<file path="src/rtl/nanomips_pkg.sv">
// rtl/nanomips_pkg.sv - shared nanoMIPS datapath widths, ALU control codes and operand types
package nanomips_pkg;

   localparam int DATA_W   = 32;
   localparam int ADDR_W   = 5;
   localparam int IMM_W    = 16;
   localparam int NUM_REGS = 1 << ADDR_W;

   localparam logic [3:0] ALU_AND = 4'b0000;
   localparam logic [3:0] ALU_OR  = 4'b0001;
   localparam logic [3:0] ALU_ADD = 4'b0010;
   localparam logic [3:0] ALU_SUB = 4'b0110;
   localparam logic [3:0] ALU_SLT = 4'b0111;

   typedef logic [DATA_W-1:0] word_t;
   typedef logic [ADDR_W-1:0] reg_addr_t;
   typedef logic [IMM_W-1:0]  imm_t;

   typedef struct packed {
      word_t      a;
      word_t      b;
      logic [3:0] aluctr;
      reg_addr_t  rd;
      logic       regwrite;
   } slot_t;

   function automatic word_t extend_imm(input imm_t imm, input logic signext);
      return signext ? {{(DATA_W-IMM_W){imm[IMM_W-1]}}, imm}
                     : {{(DATA_W-IMM_W){1'b0}}, imm};
   endfunction

endpackage

</file>
<file path="src/rtl/alu_operand_stage_if.sv">
// rtl/alu_operand_stage_if.sv - issue-side and ALU-side handshake bundle of the operand stage
interface alu_operand_stage_if;
   import nanomips_pkg::*;

   logic       in_valid;
   logic       in_ready;
   reg_addr_t  in_rs;
   reg_addr_t  in_rt;
   imm_t       in_imm;
   logic       in_alusrc;
   logic       in_signext;
   logic [3:0] in_aluctr;
   reg_addr_t  in_rd;
   logic       in_regwrite;

   logic       out_valid;
   logic       out_ready;
   word_t      out_a;
   word_t      out_b;
   logic [3:0] out_aluctr;
   reg_addr_t  out_rd;
   logic       out_regwrite;

   modport master (
      output in_valid, in_rs, in_rt, in_imm, in_alusrc, in_signext,
             in_aluctr, in_rd, in_regwrite, out_ready,
      input  in_ready, out_valid, out_a, out_b, out_aluctr, out_rd, out_regwrite
   );

   modport slave (
      input  in_valid, in_rs, in_rt, in_imm, in_alusrc, in_signext,
             in_aluctr, in_rd, in_regwrite, out_ready,
      output in_ready, out_valid, out_a, out_b, out_aluctr, out_rd, out_regwrite
   );

endinterface

</file>
<file path="src/rtl/alu_regfile.sv">
// rtl/alu_regfile.sv - 32x32 GPR file: two async read ports, debug read, one sync write, $0 hardwired
module alu_regfile
   import nanomips_pkg::*;
(
   input  logic      clk,
   input  logic      rst,
   input  reg_addr_t ra_addr,
   output word_t     ra_data,
   input  reg_addr_t rb_addr,
   output word_t     rb_data,
   input  reg_addr_t dbg_addr,
   output word_t     dbg_data,
   input  logic      we,
   input  reg_addr_t wa,
   input  word_t     wd
);

   word_t mem_q [NUM_REGS];
   word_t mem_d [NUM_REGS];

   always_comb begin
      mem_d = mem_q;
      if (we && wa != '0) begin
         mem_d[wa] = wd;
      end
      mem_d[0] = '0;
   end

   always_ff @(posedge clk or posedge rst) begin
      if (rst) begin
         for (int i = 0; i < NUM_REGS; i++) begin
            mem_q[i] <= '0;
         end
      end else begin
         mem_q <= mem_d;
      end
   end

   // Reads return the pre-edge contents; a same-cycle write is not visible here.
   assign ra_data  = (ra_addr  == '0) ? '0 : mem_q[ra_addr];
   assign rb_data  = (rb_addr  == '0) ? '0 : mem_q[rb_addr];
   assign dbg_data = (dbg_addr == '0) ? '0 : mem_q[dbg_addr];

endmodule

</file>
<file path="src/rtl/alu_operand_stage.sv">
// rtl/alu_operand_stage.sv - operand issue stage: GPR read, B select, busy scoreboard, output slot
// OPSTAGE_WB_BYPASS_EN forwards same-cycle writeback data into the operands and releases the stall.
module alu_operand_stage
   import nanomips_pkg::*;
(
   input  logic                clk,
   input  logic                rst,
   alu_operand_stage_if.slave  io,
   input  logic                wb_en,
   input  reg_addr_t           wb_addr,
   input  word_t               wb_data,
   input  reg_addr_t           dbg_addr,
   output word_t               dbg_data
);

   logic [NUM_REGS-1:0] busy_q, busy_d;
   slot_t               slot_q, slot_d;
   logic                valid_q, valid_d;

   word_t rf_a, rf_b;
   word_t opnd_a, opnd_b;
   logic  busy_rs, busy_rt, hazard, in_ready_c, fire;

   alu_regfile u_regfile (
      .clk      (clk),
      .rst      (rst),
      .ra_addr  (io.in_rs),
      .ra_data  (rf_a),
      .rb_addr  (io.in_rt),
      .rb_data  (rf_b),
      .dbg_addr (dbg_addr),
      .dbg_data (dbg_data),
      .we       (wb_en),
      .wa       (wb_addr),
      .wd       (wb_data)
   );

   always_comb begin
      opnd_a  = rf_a;
      opnd_b  = rf_b;
      busy_rs = busy_q[io.in_rs];
      busy_rt = busy_q[io.in_rt];
`ifdef OPSTAGE_WB_BYPASS_EN
      // A source that is also this instruction's destination stays stalled so it re-reads cleanly.
      if (wb_en && wb_addr == io.in_rs && io.in_rs != '0) begin
         opnd_a = wb_data;
         if (!(io.in_regwrite && io.in_rd == io.in_rs)) begin
            busy_rs = 1'b0;
         end
      end
      if (wb_en && wb_addr == io.in_rt && io.in_rt != '0) begin
         opnd_b = wb_data;
         if (!(io.in_regwrite && io.in_rd == io.in_rt)) begin
            busy_rt = 1'b0;
         end
      end
`endif
      hazard     = busy_rs | (!io.in_alusrc & busy_rt);
      in_ready_c = (!valid_q | io.out_ready) & !hazard;
      fire       = io.in_valid & in_ready_c;
   end

   // Set after clear: a new producer issued alongside a writeback to the same reg stays outstanding.
   always_comb begin
      busy_d = busy_q;
      if (wb_en) begin
         busy_d[wb_addr] = 1'b0;
      end
      if (fire && io.in_regwrite && io.in_rd != '0) begin
         busy_d[io.in_rd] = 1'b1;
      end
      busy_d[0] = 1'b0;
   end

   always_comb begin
      valid_d = valid_q;
      slot_d  = slot_q;
      if (fire) begin
         valid_d         = 1'b1;
         slot_d.a        = opnd_a;
         slot_d.b        = io.in_alusrc ? extend_imm(io.in_imm, io.in_signext) : opnd_b;
         slot_d.aluctr   = io.in_aluctr;
         slot_d.rd       = io.in_rd;
         slot_d.regwrite = io.in_regwrite;
      end else if (io.out_ready) begin
         valid_d = 1'b0;
      end
   end

   always_ff @(posedge clk or posedge rst) begin
      if (rst) begin
         busy_q  <= '0;
         slot_q  <= '0;
         valid_q <= 1'b0;
      end else begin
         busy_q  <= busy_d;
         slot_q  <= slot_d;
         valid_q <= valid_d;
      end
   end

   assign io.in_ready     = in_ready_c;
   assign io.out_valid    = valid_q;
   assign io.out_a        = slot_q.a;
   assign io.out_b        = slot_q.b;
   assign io.out_aluctr   = slot_q.aluctr;
   assign io.out_rd       = slot_q.rd;
   assign io.out_regwrite = slot_q.regwrite;

endmodule
</file>
<file path="src/flat_wrapper.sv">
// flat-port wrapper written by rule: the top's interface ports become plain ports
module alu_operand_stage_flat import nanomips_pkg::*;
  (clk, rst, wb_en, wb_addr, wb_data, dbg_addr, dbg_data, io_in_valid, io_in_rs, io_in_rt, io_in_imm, io_in_alusrc, io_in_signext, io_in_aluctr, io_in_rd, io_in_regwrite, io_out_ready, io_in_ready, io_out_valid, io_out_a, io_out_b, io_out_aluctr, io_out_rd, io_out_regwrite);
  alu_operand_stage_if io_i ();
  input  logic clk;
  input  logic rst;
  input  logic wb_en;
  input  reg_addr_t wb_addr;
  input  word_t wb_data;
  input  reg_addr_t dbg_addr;
  output word_t dbg_data;
  input wire logic [$bits(io_i.in_valid)-1:0] io_in_valid;
  input wire logic [$bits(io_i.in_rs)-1:0] io_in_rs;
  input wire logic [$bits(io_i.in_rt)-1:0] io_in_rt;
  input wire logic [$bits(io_i.in_imm)-1:0] io_in_imm;
  input wire logic [$bits(io_i.in_alusrc)-1:0] io_in_alusrc;
  input wire logic [$bits(io_i.in_signext)-1:0] io_in_signext;
  input wire logic [$bits(io_i.in_aluctr)-1:0] io_in_aluctr;
  input wire logic [$bits(io_i.in_rd)-1:0] io_in_rd;
  input wire logic [$bits(io_i.in_regwrite)-1:0] io_in_regwrite;
  input wire logic [$bits(io_i.out_ready)-1:0] io_out_ready;
  output wire logic [$bits(io_i.in_ready)-1:0] io_in_ready;
  output wire logic [$bits(io_i.out_valid)-1:0] io_out_valid;
  output wire logic [$bits(io_i.out_a)-1:0] io_out_a;
  output wire logic [$bits(io_i.out_b)-1:0] io_out_b;
  output wire logic [$bits(io_i.out_aluctr)-1:0] io_out_aluctr;
  output wire logic [$bits(io_i.out_rd)-1:0] io_out_rd;
  output wire logic [$bits(io_i.out_regwrite)-1:0] io_out_regwrite;
  assign io_i.in_valid = io_in_valid;
  assign io_i.in_rs = io_in_rs;
  assign io_i.in_rt = io_in_rt;
  assign io_i.in_imm = io_in_imm;
  assign io_i.in_alusrc = io_in_alusrc;
  assign io_i.in_signext = io_in_signext;
  assign io_i.in_aluctr = io_in_aluctr;
  assign io_i.in_rd = io_in_rd;
  assign io_i.in_regwrite = io_in_regwrite;
  assign io_i.out_ready = io_out_ready;
  assign io_in_ready = io_i.in_ready;
  assign io_out_valid = io_i.out_valid;
  assign io_out_a = io_i.out_a;
  assign io_out_b = io_i.out_b;
  assign io_out_aluctr = io_i.out_aluctr;
  assign io_out_rd = io_i.out_rd;
  assign io_out_regwrite = io_i.out_regwrite;
  alu_operand_stage u_core (.clk(clk), .rst(rst), .io(io_i), .wb_en(wb_en), .wb_addr(wb_addr), .wb_data(wb_data), .dbg_addr(dbg_addr), .dbg_data(dbg_data));
endmodule
</file>
<file path="config.mk">
export PLATFORM = asap7
export DESIGN_NAME = alu_operand_stage_flat
export DESIGN_NICKNAME = d
export VERILOG_FILES = /design/src/rtl/nanomips_pkg.sv /design/src/rtl/alu_operand_stage_if.sv /design/src/rtl/alu_regfile.sv /design/src/rtl/alu_operand_stage.sv /design/src/flat_wrapper.sv
export SDC_FILE = /design/constraint.sdc
export NUM_CORES = 2
export LEC_CHECK = 0
export BUFFER_PORTS_ARGS = -buffer_cell BUFx2_ASAP7_75t_R
export CORE_ASPECT_RATIO = 1.75
export CORE_MARGIN = 3
export CORE_UTILIZATION = 30
export CORNER = BC
export CTS_CLUSTER_SIZE = 14
export DETAILED_ROUTE_END_ITERATION = 10
export PLACE_DENSITY_LB_ADDON = 0.05
export SETUP_SLACK_MARGIN = 5.0
export SLEW_MARGIN = 20
export SYNTH_ARGS = -nofsm -noshare
export SYNTH_HDL_FRONTEND = slang
export SYNTH_SLANG_ARGS = --single-unit
</file>
<file path="constraint.sdc">
# times in ps, capacitances in fF
create_clock -name clk -period 3120 [get_ports clk]
set_clock_uncertainty 5 [all_clocks]
set_input_delay 468 -clock clk [delete_from_list [all_inputs] [get_ports clk]]
set_output_delay 468 -clock clk [all_outputs]
set_load 5 [all_outputs]
</file>
==> summary.md <==
| Metric | Value |
|---|---|
| Fillers | 19100 |
| Final setup viols | 0 |
| Vias in the first global route | 85900 |
| Max Root-Sink Buffers | 3 |
| Post-CTS Setup Inserts | 0 |
| Critical Path RT | 2647 ps |
| Total of warnings raised by yosys | 1 |
| Lkg Pwr | 0.663 uW |
| Max stage delay on crit path | 69 ps |
| CP endpoint kind | output port |
| Setup TNS | 0 ps |
| Final hold vios | 0 |
| Most frequent cells after synthesis | NAND2x1 (1446), AO21x1 (1436), OA21x2 (1305), DFFASRHQNx1 (1098), OA211x2 (1080) |
| Post-synth cell types | 33 |
| Global placer's final weighted congestion | 0.576 |
| GRT Overall Usage | 0.129 |
| HPWL after detailed placement | 31100 um |
| I/O Pins | 193 |
| Avg WL per Cell | 4.98 um |
| Worst Path Max Fanout | 59 |
| Async set-reset flop share out of synthesis | 1.00 |
| Top-count cell post-synth | NAND2x1 |
| Power Density | 1730 mW/mm^2 |
| CP arrival | 1064 ps |
| Critical-path cell list | BUFx8 > BUFx3 > BUFx3 > BUFx3 > BUFx3 > OA211x2 > OR3x1 > OA211x2 > OR3x1 > OA21x2 > BUFx2 |
| Fin area | 0.00127 mm^2 |
| Post-CTS Hold Buffers | 0 |
| Setup slack after layout | 1583 ps |
| Period minus WS final | 1537 ps |
| RSZ-0062 raised after global routing | false |
| Mean number of vias per cell | 9.57 |
| Slew @ Worst Pin | 293 ps |
| Fmax | 651 MHz |
| Worst skew pair latency | 103 ps |
| Drt drc | 0 |
| Fin. max-slew vios | 0 |
| DR iter-0 viols | 2605 |
| Seq cells post-synth | 1098 |
| Mapped Area | 0.00119 mm^2 |
| Root buf cell | BUFx16f |
| Pre-CTS setup slack | 1643 ps |
| Layout area overhead | 6.39% |
| CP max-delay cell | BUFx3 |
| Total core area | 0.00394 mm^2 |
| Post-DRT Antenna Nets | 0 |
| Max H-tree Level | 3 |
| Max-cap viol count | 0 |
| First-pass GRT wire length | 70900 um |
| Clock Sinks | 1098 |
| Total routed wirelength | 54500 um |
| Die Wd | 53.6 um |
| GRT overflow | 0 |
| Syn Area/Cell | 0.124 um^2 |
| Crit path top cell by count | BUFx3 |
| N_diodes | 0 |
| Nets | 10300 |
| Post-CTS sizing | 0 |
| 1st-pass router iterations | 5 |
| Post-synthesis sequential area ratio | 0.350 |
| Port Buf Inserts | 192 |
| Min-Delay Path Class | reg -> reg |
| Initial Utilization | 0.302 |
| Clk pin slew, worst setup/hold paths | 11 ps |
| Worst r2r path cells | 9 |
| Tcrit/Tclk final | 0.493 |
| Die area | 0.00479 mm^2 |
| CTS tree | built |
| Outcome | completed |
| Largest net degree at the start of global routing | 114 |
| Setup CP Type | in -> out |
| Cells after Synth | 9616 |
| Worst slew margin | 0.0855 |
| Yosys top cell by area | DFFASRHQNx1 |
| Predominant post-synthesis flop cell | DFFASRHQNx1 |
| Post-DP Area | 0.00122 mm^2 |
| Synth area leaders | DFFASRHQNx1 (35%), OA21x2 (11%), NAND2x1 (11%) |
| Cts bufs inserted | 88 |
| Die Height | 89.3 um |
| VDD IR max | 0.867 mV |
| Row cnt | 307 |
| Top-area cell type share of the netlist area | 0.350 |
| Vias | 105000 |
| Number of stages on the worst hold path | 1 |
| Startpoint Class | input port |
| Fraction of layout instances using a drive strength above 1 | 0.323 |
==> layout by cell type, fill, tap and decap left out, drive strengths merged <==
cell type / netlist / final
NAND2: 1446 / 1446
AO21: 1436 / 1436
OA21: 1305 / 1305
DFFASRHQN: 1098 / 1098
TIEHI: 1 / 1098
OA211: 1080 / 1080
INV: 819 / 821
BUF: 1041 / 504
OR3: 300 / 300
NOR2: 291 / 291
AND2: 206 / 206
AO221: 125 / 125
AOI21: 78 / 78
AO32: 65 / 65
AO31: 65 / 65
AND3: 65 / 65
OR2: 62 / 62
OR4: 55 / 55
AOI211: 38 / 38
OAI21: 15 / 15
AND4: 11 / 11
AO22: 7 / 7
NAND3: 2 / 2
OA31: 2 / 2
NOR3: 1 / 1
OR5: 1 / 1
OA22: 1 / 1
CKINVDC: 0 / 1
==> path summary, 6_finish.rpt <==
check	from	end	slack, ps
max	dbg_addr[0]	dbg_data[5]	1583
min	u_core.io.out_aluctr[3]$_DFFE_PP0P_	u_core.io.out_aluctr[3]$_DFFE_PP0P_	35
max reg2reg	u_core.busy_q[15]$_DFF_PP0_	u_core.io.out_b[5]$_DFFE_PP0P_	2668
min reg2reg	u_core.io.out_aluctr[3]$_DFFE_PP0P_	u_core.io.out_aluctr[3]$_DFFE_PP0P_	35
max in group asynchronous	rst	u_core.io.out_rd[0]$_DFFE_PP0P_	2380
min in group asynchronous	rst	u_core.u_regfile.mem_q[32]$_DFFE_PP0P_	369
==> final cells by class <==
cell class / count / area [um^2] / share of cell area
Sequential cell: 1098 / 416 / 0.329
Clock inverter: 3 / 0.612 / 0.000484
Inverter: 819 / 36.2 / 0.0286
Multi-Input combinational cell: 6657 / 662 / 0.523
Clock buffer: 93 / 40.6 / 0.0320
Timing Repair Buffer: 411 / 40.0 / 0.0316
Tap cell: 768 / 22.4 / 0.0177
Tie cell: 1098 / 48.0 / 0.0379
==> critical path: cells and delay by family <==
kind	cells	cell delay, ps
buffers and inverters	6	293
AO/OA/AOI/OAI	3	101
AND/OR/NAND/NOR	2	45
==> cells by family (layout without fill, tap and decap cells) <==
logic type,after synthesis,after routing,synth area share
other,1,1098,0.0000367
buffers and inverters,1860,1326,0.0963
flip-flops,1098,1098,0.350
AND/OR/NAND/NOR,2440,2440,0.180
AO/OA/AOI/OAI,4217,4217,0.374
==> flip-flops by register name, summed over array words and instances (netlist names) <==
signal                  count
u_core.u_regfile.mem_q    992
u_core.io.out_a            32
u_core.io.out_b            32
u_core.busy_q              31
u_core.io.out_rd            5
u_core.io.out_aluctr        4
u_core.io.out_regwrite      1
u_core.io.out_valid         1
==> through the flow <==
stage | hold slack, ps | util | instances | power (uW)
detailed placement | 34.6 | 0.310 | 10800 | 1560
CTS | 35.1 | 0.320 | 10900 | 2190
global placement | 34.4 | 0.309 | 10800 | 1560
global route | 35.9 | 0.321 | 10900 | 2250
finish | 34.7 | 0.321 | 10900 | 2190
floorplan | 33.1 | - | 10700 | 1500
==> where the power goes <==
| group | switching (uW) | internal [uW] | total (uW) |
|---|---|---|---|
| combinational | 382 | 423 | 806 |
| clock | 224 | 398 | 622 |
| sequential | 118 | 642 | 760 |
| total | 724 | 1460 | 2190 |
==> metal layers <==
layer | vias to the layer above | global-route usage | part of all wire | routed length, um
M4 | 690 | 0.0353 | 0.096 | 5210
M6 | 0 | 0 | 0.000092 | 5
M3 | 7193 | 0.289 | 0.52 | 28300
M5 | 4 | 0.0246 | 0.029 | 1590
M2 | 63600 | 0.274 | 0.36 | 19400
M7 | - | 0 | 0 | 0
M1 | 33300 | - | - | -
(Power assumes the default switching activity.)
